$ cat config.mk
export PLATFORM = asap7
export DESIGN_NAME = prog_counter
export DESIGN_NICKNAME = d
export VERILOG_FILES = /design/src/rtl/prog_counter.sv
export SDC_FILE = /design/constraint.sdc
export NUM_CORES = 1
export LEC_CHECK = 0
export BUFFER_PORTS_ARGS = -buffer_cell BUFx2_ASAP7_75t_R
export CAP_MARGIN = 30
export CORE_ASPECT_RATIO = 1.75
export CORE_MARGIN = 0.5
export CORE_UTILIZATION = 40
export CORNER = WC
export DETAILED_ROUTE_END_ITERATION = 8
export GPL_TIMING_DRIVEN = 0
export MAX_ROUTING_LAYER = M5
export PLACE_DENSITY_LB_ADDON = 0.3
export SKIP_CTS_REPAIR_TIMING = 1
export SLEW_MARGIN = 20
export SYNTH_ARGS = -nofsm -noshare
export SYNTH_HDL_FRONTEND = slang
export SYNTH_SLANG_ARGS = --single-unit
$ cat constraint.sdc
# times in ps, capacitances in fF
create_clock -name clk -period 430 [get_ports clk]
set_input_delay 21.5 -clock clk [delete_from_list [all_inputs] [get_ports clk]]
set_output_delay 21.5 -clock clk [all_outputs]
set_load 1 [all_outputs]
$ cat src/rtl/prog_counter.sv
// Parametrised up/down counter with programmable modulus, wrap/saturate mode,
// enable prescaler, synchronous load/clear, terminal-count pulse and sticky overflow.
module prog_counter #(
  parameter int WIDTH    = 8,
  parameter int MOD_MAX  = 2**WIDTH - 1,
  parameter int PRESCALE = 1,
  parameter int SATURATE = 0
) (
  input  logic             clk,
  input  logic             rst,
  input  logic             enable,
  input  logic             up,
  input  logic             load,
  input  logic [WIDTH-1:0] load_val,
  input  logic             clear,
  output logic [WIDTH-1:0] count,
  output logic             tc,
  output logic             ovf
);

  localparam int PW = (PRESCALE > 1) ? $clog2(PRESCALE) : 1;
  localparam logic [WIDTH-1:0] MAX      = WIDTH'(MOD_MAX);
  localparam logic [PW-1:0]    PRE_LAST = PW'(PRESCALE - 1);

  logic [PW-1:0]    pre_cnt;
  logic [WIDTH-1:0] load_clamped;
  logic             step;
  logic             at_top;
  logic             at_bottom;

  // Clamping is only needed when the modulus leaves unreachable codes.
  if (MOD_MAX < 2**WIDTH - 1) begin : g_clamp
    assign load_clamped = (load_val > MAX) ? MAX : load_val;
  end else begin : g_no_clamp
    assign load_clamped = load_val;
  end

  assign step      = enable && (pre_cnt == PRE_LAST);
  assign at_top    = (count == MAX);
  assign at_bottom = (count == '0);

  always_ff @(posedge clk) begin
    if (rst || clear) begin
      count   <= '0;
      pre_cnt <= '0;
      tc      <= 1'b0;
      ovf     <= 1'b0;
    end else if (load) begin
      count   <= load_clamped;
      pre_cnt <= '0;
      tc      <= 1'b0;
    end else begin
      tc <= 1'b0;
      if (step) begin
        pre_cnt <= '0;
        if (up) begin
          if (at_top) begin
            count <= (SATURATE != 0) ? MAX : '0;
            tc    <= 1'b1;
            ovf   <= 1'b1;
          end else begin
            count <= count + 1'b1;
          end
        end else begin
          if (at_bottom) begin
            count <= (SATURATE != 0) ? '0 : MAX;
            tc    <= 1'b1;
            ovf   <= 1'b1;
          end else begin
            count <= count - 1'b1;
          end
        end
      end else if (enable) begin
        pre_cnt <= pre_cnt + 1'b1;
      end
    end
  end

endmodule

$ cat asap7_excerpts/config.mk
# From asap7/config.mk (excerpt)
# The design's config.mk overrides what is set with ?=.
export DONT_USE_CELLS          = *x1p*_ASAP7* *xp*_ASAP7*
export DONT_USE_CELLS          += SDF* ICG*
export PLACE_DENSITY ?= 0.60
export MIN_ROUTING_LAYER       ?= M2
export MIN_CLK_ROUTING_LAYER   ?= M4
export MAX_ROUTING_LAYER       ?= M7
$ cat asap7_excerpts/tech.lef
# From asap7/lef/asap7_tech_1x_201209.lef (excerpt)
LAYER M1
  TYPE ROUTING ;
  DIRECTION VERTICAL ;
  PITCH 0.036 ;
  WIDTH 0.018 ;
END M1
LAYER M2
  TYPE ROUTING ;
  DIRECTION HORIZONTAL ;
  WIDTH 0.018 ;
  PITCH 0.045 0.036 ;
END M2
LAYER M3
  TYPE ROUTING ;
  DIRECTION VERTICAL ;
  PITCH 0.036 ;
  WIDTH 0.018 ;
END M3
LAYER M4
  TYPE ROUTING ;
  DIRECTION HORIZONTAL ;
  PITCH 0.048 ;
  WIDTH 0.024 ;
END M4
LAYER M5
  TYPE ROUTING ;
  DIRECTION VERTICAL ;
  PITCH 0.048 ;
  WIDTH 0.024 ;
END M5
LAYER M6
  TYPE ROUTING ;
  DIRECTION HORIZONTAL ;
  PITCH 0.064 ;
  WIDTH 0.032 ;
END M6
LAYER M7
  TYPE ROUTING ;
  DIRECTION VERTICAL ;
  PITCH 0.064 ;
  WIDTH 0.032 ;
  TYPE ROUTING ;
  DIRECTION VERTICAL ;
END M7
# From asap7/lef/asap7sc7p5t_28_R_1x_220121a.lef (excerpt)
SITE asap7sc7p5t
  CLASS CORE ;
  SIZE 0.054 BY 0.270 ;
END asap7sc7p5t
$ cat asap7_excerpts/setRC.tcl
# From asap7/setRC.tcl (excerpt)
# Resistance in kohm and capacitance in fF, per um of wire. Final timing uses extracted values instead.
set_layer_rc -layer M2 -resistance 4.62311E-02 -capacitance 1.84542E-01
set_layer_rc -layer M3 -resistance 3.63251E-02 -capacitance 1.53955E-01
set_layer_rc -layer M4 -resistance 2.03083E-02 -capacitance 1.89434E-01
set_layer_rc -layer M5 -resistance 1.93005E-02 -capacitance 1.71593E-01
set_layer_rc -layer M6 -resistance 1.18619E-02 -capacitance 1.76146E-01
set_layer_rc -layer M7 -resistance 1.25311E-02 -capacitance 1.47030E-01
set_wire_rc -signal -resistance 3.23151E-02 -capacitance 1.73323E-01
set_wire_rc -clock -resistance 5.13971E-02 -capacitance 1.44549E-01
$ cat asap7_excerpts/cells.lib
/* Parts of the Liberty data used for synthesis and timing (excerpt, values as in the source). It
   holds, for a selection of cell families, the type with the most instances after synthesis of run
   1. It also covers part of the worst setup path after synthesis of run 1. Some of that path's arcs
   have their delay table, in full. Of an arc's conditions, only those that set its delay on the
   path are kept. All files have the units and conditions of the first. Other cells, attributes and
   tables are omitted. */
/* asap7/lib/NLDM/asap7sc7p5t_INVBUF_RVT_SS_nldm_220122.lib.gz */
library (asap7sc7p5t_INVBUF_RVT_SS_nldm_211120) {
  delay_model : table_lookup;
  capacitive_load_unit (1,ff);
  leakage_power_unit : "1pW";
  time_unit : "1ps";
  voltage_unit : "1V";
  nom_temperature : 100;
  nom_voltage : 0.63;
  operating_conditions (PVT_0P63V_100C) {
    process : 1;
    temperature : 100;
    voltage : 0.63;
  }
  cell (INVx1_ASAP7_75t_R) {
    area : 0.04374;
    leakage_power () {
      value : 707.158;
    }
    pin (Y) {
      direction : output;
      function : "!A";
    }
    pin (A) {
      direction : input;
      capacitance : 0.578766;
    }
  }
}
/* asap7/lib/NLDM/asap7sc7p5t_SEQ_RVT_SS_nldm_220123.lib */
library (asap7sc7p5t_SEQ_RVT_SS_nldm_220123) {
  lu_table_template (delay_template_7x7) {
    variable_1 : input_net_transition;
    variable_2 : total_output_net_capacitance;
  }
  cell (DFFHQNx1_ASAP7_75t_R) {
    area : 0.2916;
    leakage_power () {
      value : 3148.24;
    }
    pin (QN) {
      direction : output;
      function : "IQN";
      timing () {
        related_pin : "CLK";
        timing_sense : non_unate;
        timing_type : rising_edge;
        cell_rise (delay_template_7x7) {
          index_1 ("5, 10, 20, 40, 80, 160, 320");
          index_2 ("0.72, 1.44, 2.88, 5.76, 11.52, 23.04, 46.08");
          values ( \
            "68.8935, 76.5347, 89.0468, 110.158, 148.157, 222.098, 369.315", \
            "70.7005, 78.3365, 90.8545, 111.962, 149.964, 223.905, 371.122", \
            "74.3807, 82.0118, 94.5251, 115.641, 153.635, 227.579, 374.803", \
            "81.1795, 88.81, 101.323, 122.435, 160.434, 234.392, 381.591", \
            "91.51, 99.1698, 111.686, 132.8, 170.79, 244.732, 391.961", \
            "106.218, 113.873, 126.389, 147.51, 185.513, 259.439, 406.666", \
            "126.752, 134.408, 146.944, 168.06, 206.058, 280.033, 427.459" \
          );
        }
      }
    }
    pin (CLK) {
      direction : input;
      capacitance : 0.446638;
    }
    pin (D) {
      direction : input;
      capacitance : 0.524726;
    }
    ff (IQN,IQNN) {
      clocked_on : "CLK";
      next_state : "!D";
    }
  }
}
/* asap7/lib/NLDM/asap7sc7p5t_SIMPLE_RVT_SS_nldm_211120.lib.gz */
library (asap7sc7p5t_SIMPLE_RVT_SS_nldm_211120) {
  lu_table_template (delay_template_7x7_x1) {
    variable_1 : input_net_transition;
    variable_2 : total_output_net_capacitance;
  }
  cell (AND4x2_ASAP7_75t_R) {
    area : 0.11664;
    pin (Y) {
      direction : output;
      function : "(A * B * C * D)";
      timing () {
        related_pin : "C";
        timing_sense : positive_unate;
        timing_type : combinational;
        cell_rise (delay_template_7x7_x1) {
          index_1 ("5, 10, 20, 40, 80, 160, 320");
          index_2 ("1.44, 2.88, 5.76, 11.52, 23.04, 46.08, 92.16");
          values ( \
            "51.4908, 58.8839, 70.9544, 91.594, 129.605, 203.815, 351.543", \
            "52.7372, 60.1475, 72.2193, 92.842, 130.869, 205.074, 352.81", \
            "54.8597, 62.2487, 74.3308, 94.9729, 132.991, 207.206, 354.929", \
            "58.8038, 66.2032, 78.2131, 98.842, 136.881, 211.103, 358.829", \
            "66.1564, 73.651, 85.6577, 106.33, 144.343, 218.542, 366.267", \
            "78.2242, 85.9686, 98.3926, 119.434, 157.813, 232.082, 379.784", \
            "96.9872, 105.18, 118.255, 139.748, 178.368, 253.05, 400.93" \
          );
        }
      }
    }
    pin (A) {
      direction : input;
      capacitance : 0.551918;
    }
    pin (B) {
      direction : input;
      capacitance : 0.510145;
    }
    pin (C) {
      direction : input;
      capacitance : 0.506516;
    }
    pin (D) {
      direction : input;
      capacitance : 0.524189;
    }
  }
  cell (NOR2x1_ASAP7_75t_R) {
    area : 0.08748;
    leakage_power () {
      value : 1352.53;
    }
    pin (Y) {
      direction : output;
      function : "(!A * !B)";
    }
    pin (A) {
      direction : input;
      capacitance : 0.940205;
    }
    pin (B) {
      direction : input;
      capacitance : 0.955654;
    }
  }
  cell (XNOR2x1_ASAP7_75t_R) {
    area : 0.17496;
    pin (Y) {
      direction : output;
      function : "(A * B) + (!A * !B)";
      timing () {
        related_pin : "B";
        timing_sense : positive_unate;
        timing_type : combinational;
        when : "A";
        cell_rise (delay_template_7x7_x1) {
          index_1 ("5, 10, 20, 40, 80, 160, 320");
          index_2 ("0.72, 1.44, 2.88, 5.76, 11.52, 23.04, 46.08");
          values ( \
            "27.8404, 31.0826, 36.6567, 46.559, 65.3336, 102.284, 175.972", \
            "29.1746, 32.4205, 38.011, 47.9249, 66.7036, 103.682, 177.37", \
            "31.7014, 34.9456, 40.5336, 50.4616, 69.2539, 106.236, 179.924", \
            "36.5161, 39.725, 45.3417, 55.3445, 74.032, 111.18, 184.709", \
            "44.2024, 47.5741, 53.3591, 63.5841, 82.5014, 119.483, 193.185", \
            "55.515, 59.0825, 65.1423, 75.5109, 94.629, 131.97, 205.54", \
            "71.4965, 75.5286, 82.0283, 92.8316, 112.211, 149.469, 223.86" \
          );
        }
      }
    }
    pin (A) {
      direction : input;
      capacitance : 1.3931;
    }
    pin (B) {
      direction : input;
      capacitance : 1.40192;
    }
  }
}
# Word-level counts from Yosys, hierarchy flattened
# Index checks and enable logic that the tools add are counted.
[word_totals]
reg_bits = 11
input_bits = 14
wordCells = 31
[classes]
mux = 11
add_sub_neg = 3
reduce_logical = 8
bitwise = 3
n_eq_ne = 2
[ops]
columns = ["operator", "count"]
rows = [
  ["two-way mux 8 bit", 5],
  ["adder 8 x 1 -> 8 bit (second input constant)", 1],
  ["equality test 8 bit (second input constant)", 1],
  ["zero test 8 bit", 1],
  ["subtractor 8 x 1 -> 8 bit (second input constant)", 1],
  ["two-way mux 1 bit", 6],
  ["OR reduction 3 bit", 2],
  ["AND reduction 4 bit", 1],
  ["nonzero test 2 bit", 2],
  ["NOT 1 bit", 3],
  ["inequality test 2 x 1 -> 1 bit (second input constant)", 1],
  ["adder 1 bit (second input constant)", 1],
  ["logical AND 1 bit", 1],
  ["logical OR 1 bit", 1],
]

# Depth between registers and ports, before layout
# Gate-level depths: netlist of run 1.
[depth]
ltp_word = 5
depth_mapped = 7
mapped_depth_nobuf = 5

# Worst setup path before layout of run 1
# Ideal clock, no wire load.
[synth_path]
path_kind = "reg-to-reg"
from = "register count[4]"
to = "register count[7]"
required_time_ps = 403.2
path_stages_with_launch = 8
slack_ps = 49.9
t_arrival_ps = 353.2
synth_period_minus_slack_ps = 380.1
setup_ps = 26.8
cell_sequence = "DFFHQNx1 > BUFx6f > AND4x2 > AND4x1 > OA211x2 > XNOR2x1 > OA211x2 > BUFx6f"
[synth_via]
elab_chain_cells = 5
word_cells_on_any_way = 9
classes_between = "2 x add/sub; 1 x eq/ne; 5 x mux; 1 x reduce/logical"
[synth_lines]
columns = ["element", "line_no", "rtl"]
rows = [
  ["from (decl)", "16", "output logic [WIDTH-1:0] count,"],
  ["from (signal assigned)", "49", "count <= load_clamped;"],
  ["from (signal assigned)", "58", "count <= (SATURATE != 0) ? MAX : '0;"],
  ["from (signal assigned)", "62", "count <= count + 1'b1;"],
  ["subtractor 8 x 1 -> 8 bit, or another cell as far along", "70", "count <= count - 1'b1;"],
  ["two-way mux 8 bit, on equally long branches", "65, 57", ""],
  ["two-way mux 8 bit (*)", "56", "if (up) begin"],
  ["two-way mux 8 bit (*)", "54", "if (step) begin"],
  ["two-way mux 8 bit (*)", "48", "end else if (load) begin"],
]
# Mark *: on every way between the ends. The rest lies on a longest branch, timed or not. The select of a mux whose other input is x is not followed.
# A chain may end at the register's enable or synchronous reset.

# Final worst setup path of run 1
[layout_path]
from = "register count[0]"
to = "register count[7]"
# Same word-level chain as after synthesis.

# Cells and area after synthesis of run 1, for the excerpt's cell types
[synth_cell_usage]
columns = ["cell_type", "count", "total_area_um2"]
rows = [
  ["INVx1", 15, 0.656],
  ["NOR2x1", 14, 1.225],
  ["DFFHQNx1", 11, 3.208],
  ["XNOR2x1", 1, 0.175],
  ["AND4x2", 1, 0.117],
  ["other types (21)", 61, 6.444],
  ["all cells", 103, 11.824],
]

# Worst setup path after synthesis of run 1, arc by arc
# Ideal clock, no wire load.
[synth_path_start]
path_kind = "reg-to-reg"
launch_clk_at_ps = 0.0
[synth_path_arcs]
columns = ["cell_type", "arc", "edges", "in_slew_ps", "load_fF", "cell_delay_ps"]
rows = [
  ["DFFHQNx1", "CLK->QN", "rise->rise", 0.0, 1.12, 71.3],
  ["BUFx6f", "A->Y", "rise->rise", 34.2, 4.98, 33.5],
  ["AND4x2", "C->Y", "rise->rise", 18.6, 1.91, 57.0],
  ["AND4x1", "C->Y", "rise->rise", 29.8, 0.94, 49.8],
  ["OA211x2", "A1->Y", "rise->rise", 27.1, 1.40, 44.2],
  ["XNOR2x1", "B->Y", "rise->rise", 22.7, 0.48, 31.3],
  ["OA211x2", "A2->Y", "rise->rise", 29.0, 1.12, 42.9],
  ["BUFx6f", "A->Y", "rise->rise", 20.4, 0.52, 23.2],
]
[synth_capture]
t_arrival_ps = 353.2
required_time_ps = 403.2
slack_ps = 49.9

==> results of run 1 <==
==> power by group through the flow <==
stage / clock (mW) / sequential, mW / combinational, mW
CTS: 0.0158 / 0.0259 / 0.0161
global placement: 0 / 0.0268 / 0.0160
global route: 0.0166 / 0.0259 / 0.0169
detailed placement: 0 / 0.0268 / 0.0161
finish: 0.0156 / 0.0259 / 0.0162
floorplan: 0 / 0.0267 / 0.0120
==> synth_stat cells (4+ instances only) <==
master    instances  area share, %
OR2x2             4            3.0
AO32x1            5            4.9
AND3x1            4            3.0
AND2x2            7            5.2
BUFx6f            5            6.2
NOR2x1           14             10
AO21x1           10            7.4
DFFHQNx1         11             27
INVx1            15            5.5
==> through the flow <==
stage          setup slack [ps]  total power, mW
3_5_place_dp               38.0           0.0428
6_report                   35.8           0.0576
2_1_floorplan              49.9           0.0387
5_1_grt                    24.5           0.0594
3_3_place_gp               37.1           0.0428
4_1_cts                    36.7           0.0578
==> cell families (layout without fill, tap and decap cells) <==
group | after synthesis | count (layout) | share of synthesized area [%]
AOI/OAI and AO/OA | 25 | 25 | 23.2
and+or+nand+nor | 40 | 40 | 31.2
xor gates and xnor gates | 3 | 3 | 4.19
DFF | 11 | 11 | 27.1
buffers and inverters | 24 | 52 | 14.3
==> registers in the layout, summed over array words and instances, names as in the netlist <==
signal,flops
count,8
pre_cnt,1
ovf,1
tc,1
==> tightest hold or removal path, stage by stage <==
cell   delay (ps)
BUFx2          19
BUFx2          28
OR4x1          23
INVx1          10
==> layer usage <==
layer  up-vias  global-route usage (%)
M3          51                    14.6
M5           0                    2.87
M1         405                       -
M2         507                    14.7
M6           0                       -
M4          18                    2.16
M7           -                       -
==> layout make-up <==
type	count	area, sq um
fillers	185	13.0
well taps	52	1.52
inverters	15	0.656
plain buffers	9	1.04
flip-flops and latches	11	3.21
multi-input cells	68	6.93
repair buffers	24	1.75
clock buffers	4	0.292
==> worst max path at each step <==
stage / startpoint / slack, ps / endpoint / depth (start not counted)
after floorplan: count[4] / 50 / count[7] / 7
after global placement: count[4] / 37 / count[7] / 7
after detailed placement: count[3] / 38 / count[7] / 7
after CTS: count[5] / 37 / count[7] / 7
after global routing: count[5] / 24 / count[7] / 7
final: count[0] / 36 / count[7] / 6
==> impl_metrics.json, run 1 <==
{
  "status": "complete, no violations",
  "core_area_sq_um": 28.4,
  "power.leakage_nw": 188,
  "critPathKind": "flop to flop",
  "timing.rr.end": "count[7]",
  "synthCells": 103,
  "rrSetupSlack_ps": 36,
  "worst_path_max_delay_cell": "DFFHQNx1",
  "grt_pass1_vias": 929,
  "tritoncts": "done",
  "antenna_left": 0,
  "dp_cells": 178,
  "worstPathCellList": "NOR2x1 -> AND5x1 -> OA211x2 -> XNOR2x1 -> OA211x2 -> BUFx6f",
  "finalNonFillerCells": 183,
  "worst-path-buf-inv": 1,
  "fin_hold_ws_ps": 17.9,
  "arrival_ps": 438,
  "finalMaxSlewViolations": 0,
  "place_hpwl_microns": 172,
  "synth_nets": 117,
  "r2r-start": "count[0]",
  "cts_buffer_depth": 2,
  "grt-ovfl-total": 0,
  "maxCapViolCount": 0,
  "powerDensity_nw_per_um2": 3750,
  "ff2ff_path_depth": 6,
  "tightest_slew_ps": 87.1,
  "grt_pass1_wl_microns": 359,
  "async_flop_share_pct": 0,
  "layout_commonest_cell": "BUFx2",
  "endpoint_kind": "flop",
  "synthFlopType": "DFFHQNx1",
  "fin_crit_sh_pct": 91.7,
  "placed_area_sq_um": 15.0,
  "cp.required_ps": 474,
  "hold_path.class": "input port to flop",
  "hold_viol_final": 0,
  "portBuffers": 23,
  "die_y_microns": 8.19,
  "synth.distinct_cells": 26,
  "drive_gt1_share_pct": 42.0,
  "p_int_mw": 0.0412,
  "clock_sinks": 11,
  "crit_path_frequent_cell": "OA211x2",
  "vias": 981,
  "peakVddDrop_mv": 1.57,
  "critPathMaxFanout": 6,
  "grt_max_degree": 11,
  "seq_area_frac_synth_pct": 27.1,
  "max_stage_delay_ps": 113,
  "fin_worst_skew_ps": 3.65,
  "wire_per_inst_microns": 1.18,
  "p_comb_share_pct": 28.0,
  "yosysWarnings": 1,
  "dr.first_iter.drc_count": 25,
  "cpLargestDelayFamily": "simple AND/OR/NAND/NOR gates",
  "final_cell_mix": "31 x BUFx2, 15 x INVx1, 14 x NOR2x1",
  "clk_pin_slew_worst_paths_ps": 34,
  "area_growth_pct": 30.1,
  "core.rowCount": 26,
  "io_pins": 24,
  "slew_headroom_pct": 72.8,
  "post-route-drc-count": 0,
  "power_switching_mw": 0.0163,
  "syn_area_sq_um": 11.8,
  "route.m4.wl_microns": 14,
  "ys_seq_elements": 11,
  "via_per_inst": 5.36,
  "syn_area_per_cell_sq_um": 0.115,
  "dieArea_sq_um": 41.8,
  "finalNetCount": 146,
  "worstHoldStart": "enable",
  "cts_buffers": 3,
  "rsz0062_at_grt": "no",
  "cts-htree-levels": 1,
  "finalSetupViolCount": 0,
  "initial_core_util_pct": 41.6,
  "holdPathStages": 4,
  "insertion_delay_ps": 60,
  "p_sw_share_pct": 28.2,
  "gp_congestion": 0.537,
  "start_kind": "flop",
  "grt_use_total_pct": 9.19,
  "final_area_sq_um": 15.4,
  "first_pass_iters": 3,
  "wirelength_microns": 216,
  "min_to": "pre_cnt",
  "wl_m2_microns": 76,
  "p_seq_share_pct": 44.9,
  "antennaDiodeCount": 0,
  "fin_crit_ps": 394,
  "fmax_mhz": 2540,
  "fin_util_pct": 54.1,
  "clockRootBuffer": "BUFx2",
  "pwr-share-clk_pct": 27.1,
  "highest_layer": "M5",
  "die_w_microns": 5.11,
  "m3_length_microns": 115,
  "setup_tns_ps": 0
}
Power figures use the tool's default switching activity.
==> inputs of run 2 (changes only) <==
CAP_MARGIN = 20   (was 30)
PLACE_DENSITY = 0.74   (was default)
PLACE_DENSITY_LB_ADDON = default   (was 0.3)
==> impl_metrics.json, run 2 (synthesis results as in run 1) <==
{
  "fin_util_pct": 54.6,
  "highest_layer": "M5",
  "grt_max_degree": 11,
  "hold_viol_final": 0,
  "portBuffers": 23,
  "area_growth_pct": 31.2,
  "clk_pin_slew_worst_paths_ps": 38,
  "tritoncts": "done",
  "antennaDiodeCount": 0,
  "dieArea_sq_um": 41.8,
  "wirelength_microns": 217,
  "grt_use_total_pct": 9.59,
  "first_pass_iters": 2,
  "wire_per_inst_microns": 1.19,
  "worstPathCellList": "BUFx6f -> AND4x2 -> AND4x1 -> OA211x2 -> XNOR2x1 -> OA211x2 -> BUFx6f",
  "clock_sinks": 11,
  "finalSetupViolCount": 0,
  "vias": 955,
  "holdPathStages": 4,
  "setup_tns_ps": 0,
  "grt-ovfl-total": 0,
  "cts-htree-levels": 1,
  "status": "complete, no violations",
  "cpLargestDelayFamily": "simple AND/OR/NAND/NOR gates",
  "final_area_sq_um": 15.5,
  "cts_buffers": 3,
  "io_pins": 24,
  "slew_headroom_pct": 73.2,
  "tightest_slew_ps": 85.9,
  "core.rowCount": 26,
  "cp.depth": 7,
  "wl_m2_microns": 74,
  "power_mw": 0.0640,
  "power_switching_mw": 0.0168,
  "grt_pass1_wl_microns": 373,
  "max_stage_delay_ps": 85,
  "via_per_inst": 5.22,
  "grt_pass1_vias": 957,
  "arrival_ps": 439,
  "place_hpwl_microns": 178,
  "fmax_mhz": 2540,
  "power.leakage_nw": 192,
  "ff2ff_path_depth": 7,
  "fin_crit_ps": 393,
  "maxCapViolCount": 0,
  "insertion_delay_ps": 61,
  "powerDensity_nw_per_um2": 4120,
  "antenna_left": 0,
  "fin_worst_skew_ps": 5.43,
  "final_cell_mix": "30 x BUFx2, 15 x INVx1, 14 x NOR2x1",
  "p_comb_share_pct": 25.3,
  "peakVddDrop_mv": 1.06,
  "fillCellCount": 186,
  "worst_path_max_delay_cell": "DFFHQNx1",
  "p_int_mw": 0.0470,
  "finalMaxSlewViolations": 0,
  "pwr-share-clk_pct": 34.3,
  "fin_crit_sh_pct": 91.4,
  "dr.first_iter.drc_count": 5,
  "cp.required_ps": 476,
  "p_seq_share_pct": 40.4,
  "cts_buffer_depth": 2,
  "finalNetCount": 146,
  "worst-path-buf-inv": 2,
  "start_kind": "flop",
  "p_sw_share_pct": 26.2,
  "initial_core_util_pct": 41.6,
  "layout_commonest_cell": "BUFx2",
  "hold_path.class": "input port to flop",
  "rsz0062_at_grt": "no",
  "core_area_sq_um": 28.4,
  "route.m4.wl_microns": 9,
  "largest_register_ffs": 8,
  "critPathMaxFanout": 8,
  "drive_gt1_share_pct": 42.0,
  "critPathKind": "flop to flop",
  "die_y_microns": 8.19,
  "placed_area_sq_um": 15.0,
  "post-route-drc-count": 0,
  "gp_congestion": 0.548,
  "die_w_microns": 5.11,
  "clockRootBuffer": "BUFx2",
  "endpoint_kind": "flop",
  "m3_length_microns": 118,
  "regMostFlops": "count"
}
run 2: power groups by stage:
stage,sequential [mW],clock (mW),combinational (mW)
6_report,0.0258,0.0220,0.0162
5_1_grt,0.0259,0.0227,0.0169
4_1_cts,0.0258,0.0220,0.0161
3_5_place_dp,0.0268,0,0.0161
3_3_place_gp,0.0268,0,0.0160
2_1_floorplan,0.0267,0,0.0120
run 2: worst paths after layout:
check	start	slack (ps)	endpoint
max reg2reg	count[4]	37	count[7]
min reg2reg	ovf	98	ovf
max	count[4]	37	count[7]
min	enable	13	pre_cnt
run 2: area by class of cell:
type / count / area, sq um / share of cell area [%]
plain buffers: 9 / 1.04 / 6.67
inverters: 15 / 0.656 / 4.23
flip-flops and latches: 11 / 3.21 / 20.7
well taps: 52 / 1.52 / 9.77
multi-input cells: 68 / 6.93 / 44.6
repair buffers: 24 / 1.75 / 11.3
clock buffers: 4 / 0.423 / 2.73
run 2: per-stage QoR:
| stage | hold slack [ps] | setup slack [ps] | std cells |
|---|---|---|---|
| detailed placement | 64.2 | 35.1 | 178 |
| global route | 14.1 | 31.2 | 183 |
| global placement | 64.2 | 37.1 | 178 |
| CTS | -9.21 | 36.8 | 182 |
| floorplan | 32.3 | 49.9 | 103 |
| finish | 13.3 | 36.9 | 183 |
run 2: routing by layer:
layer / up-vias / global-route usage, %
M7: - / -
M6: 0 / -
M5: 0 / 4.41
M4: 19 / 1.14
M3: 47 / 15.6
M2: 484 / 14.3
M1: 405 / -
run 2: worst register-to-register path, stage delays in order, from the launching register on:
cell and delay (ps):
DFFHQNx1 85, BUFx6f 35, AND4x2 60, AND4x1 53, OA211x2 46, XNOR2x1 32, OA211x2 44, BUFx6f 24
==> inputs of run 3 (changes only) <==
CORE_UTILIZATION = 35   (was 40)
CTS_CLUSTER_DIAMETER = 25   (was default)
PLACE_DENSITY = 0.68   (was 0.74)
clock period = 460 ps   (was 430 ps; I/O delays follow)
==> impl_metrics.json, run 3 (synthesis results as in run 1) <==
{
  "status": "complete, no violations",
  "arrival_ps": 443,
  "final_area_sq_um": 15.6,
  "area_growth_pct": 32.2,
  "core_area_sq_um": 32.7,
  "ff_latch_area_sq_um": 3.21,
  "cp.required_ps": 506,
  "worst-path-buf-inv": 2,
  "die_y_microns": 8.69,
  "clock_sinks": 11,
  "tritoncts": "done",
  "regMostFlops": "count",
  "placed_area_sq_um": 15.1,
  "finalNetCount": 146,
  "maxCapViolCount": 0,
  "via_per_inst": 5.21,
  "ff2ff_path_depth": 7,
  "cts_buffers": 3,
  "preCtsSetupSlack_ps": 63.7,
  "antenna_left": 0,
  "die_w_microns": 5.39,
  "finalSetupViolCount": 0,
  "grt-ovfl-total": 0,
  "worstPathCellList": "BUFx6f -> AND4x2 -> AND4x1 -> OA211x2 -> XNOR2x1 -> OA211x2 -> BUFx6f",
  "fin_worst_skew_ps": 5.13,
  "fin_crit_ps": 398,
  "vias": 975,
  "fin_crit_sh_pct": 86.5,
  "initial_core_util_pct": 36.2,
  "largest_register_ffs": 8,
  "fmax_mhz": 2510,
  "critPathMaxFanout": 8,
  "gp_congestion": 0.532,
  "core.rowCount": 28,
  "drive_gt1_share_pct": 42.0,
  "dieArea_sq_um": 46.9,
  "peakVddDrop_mv": 1.62,
  "multi_input_area_sq_um": 6.93,
  "start_kind": "flop",
  "antennaDiodeCount": 0,
  "rsz0062_at_grt": "no",
  "clk_pin_slew_worst_paths_ps": 38,
  "fillCellCount": 190,
  "slew_headroom_pct": 72.8,
  "cpLargestDelayFamily": "simple AND/OR/NAND/NOR gates",
  "power.leakage_nw": 192,
  "post-route-drc-count": 0,
  "grt_use_total_pct": 8.41,
  "holdPathStages": 4,
  "cp.depth": 7,
  "finalMaxSlewViolations": 0,
  "cts-htree-levels": 1,
  "clockRootBuffer": "BUFx2",
  "wirelength_microns": 223,
  "powerDensity_nw_per_um2": 3840,
  "grt_max_degree": 11,
  "setup_tns_ps": 0,
  "first_pass_iters": 2,
  "portBuffers": 23,
  "tightest_slew_ps": 87.1,
  "critPathKind": "flop to flop",
  "place_hpwl_microns": 182,
  "io_pins": 24,
  "hold_path.class": "input port to flop",
  "layout_setup_ws_ps": 62.2,
  "worst_path_max_delay_cell": "DFFHQNx1",
  "grt_pass1_vias": 958,
  "endpoint_kind": "flop",
  "grt_pass1_wl_microns": 376,
  "max_stage_delay_ps": 84,
  "hold_viol_final": 0,
  "final_cell_mix": "30 x BUFx2, 15 x INVx1, 14 x NOR2x1",
  "layout_commonest_cell": "BUFx2",
  "dr.first_iter.drc_count": 8,
  "cts_buffer_depth": 2,
  "wire_per_inst_microns": 1.19,
  "insertion_delay_ps": 61
}
==> run 3: cell counts in the layout (fill, tap and decap cells not counted) <==
Identical to the previous run, type by type.
==> run 3: cell type report <==
class,instances,share of cell area (%)
multi-input cells,68,44.3
flip-flops and latches,11,20.5
well taps,56,10.4
clock buffers,4,2.71
plain buffers,9,6.62
repair buffers,24,11.2
inverters,15,4.20
==> run 3: worst reg2reg max path: stages, from the launching register on <==
cell	delay [ps]
DFFHQNx1	84
BUFx6f	35
AND4x2	61
AND4x1	56
OA211x2	47
XNOR2x1	33
OA211x2	45
BUFx6f	24
==> run 3: final timing paths <==
check                 from  slack (ps)  endpoint
hold / removal      enable          16   pre_cnt
setup / recovery  count[4]          62  count[7]
setup reg to reg  count[4]          62  count[7]
hold reg to reg        ovf          99       ovf
==> run 3: stage by stage <==
stage | instances | power [mW] | hold WS [ps] | utilization [%]
2_1_floorplan | 103 | 0.0362 | 33.8 | -
3_3_place_gp | 182 | 0.0400 | 65.9 | 46.3
3_5_place_dp | 182 | 0.0401 | 66.8 | 46.3
4_1_cts | 186 | 0.0599 | -6.87 | 47.6
5_1_grt | 187 | 0.0613 | 15.0 | 47.9
6_report | 187 | 0.0600 | 15.9 | 47.9
==> run 3: per-layer routing <==
metal / wire [microns] / track usage, %
M5: 12 / 3.52
M7: 0 / -
M4: 9 / 1.22
M6: 0 / -
M3: 125 / 14.3
M2: 76 / 12.0
==> run 3: report_power, final <==
group          internal (mW)  switching (mW)
registers             0.0233        0.000822
clock network         0.0123         0.00832
logic                0.00831         0.00675
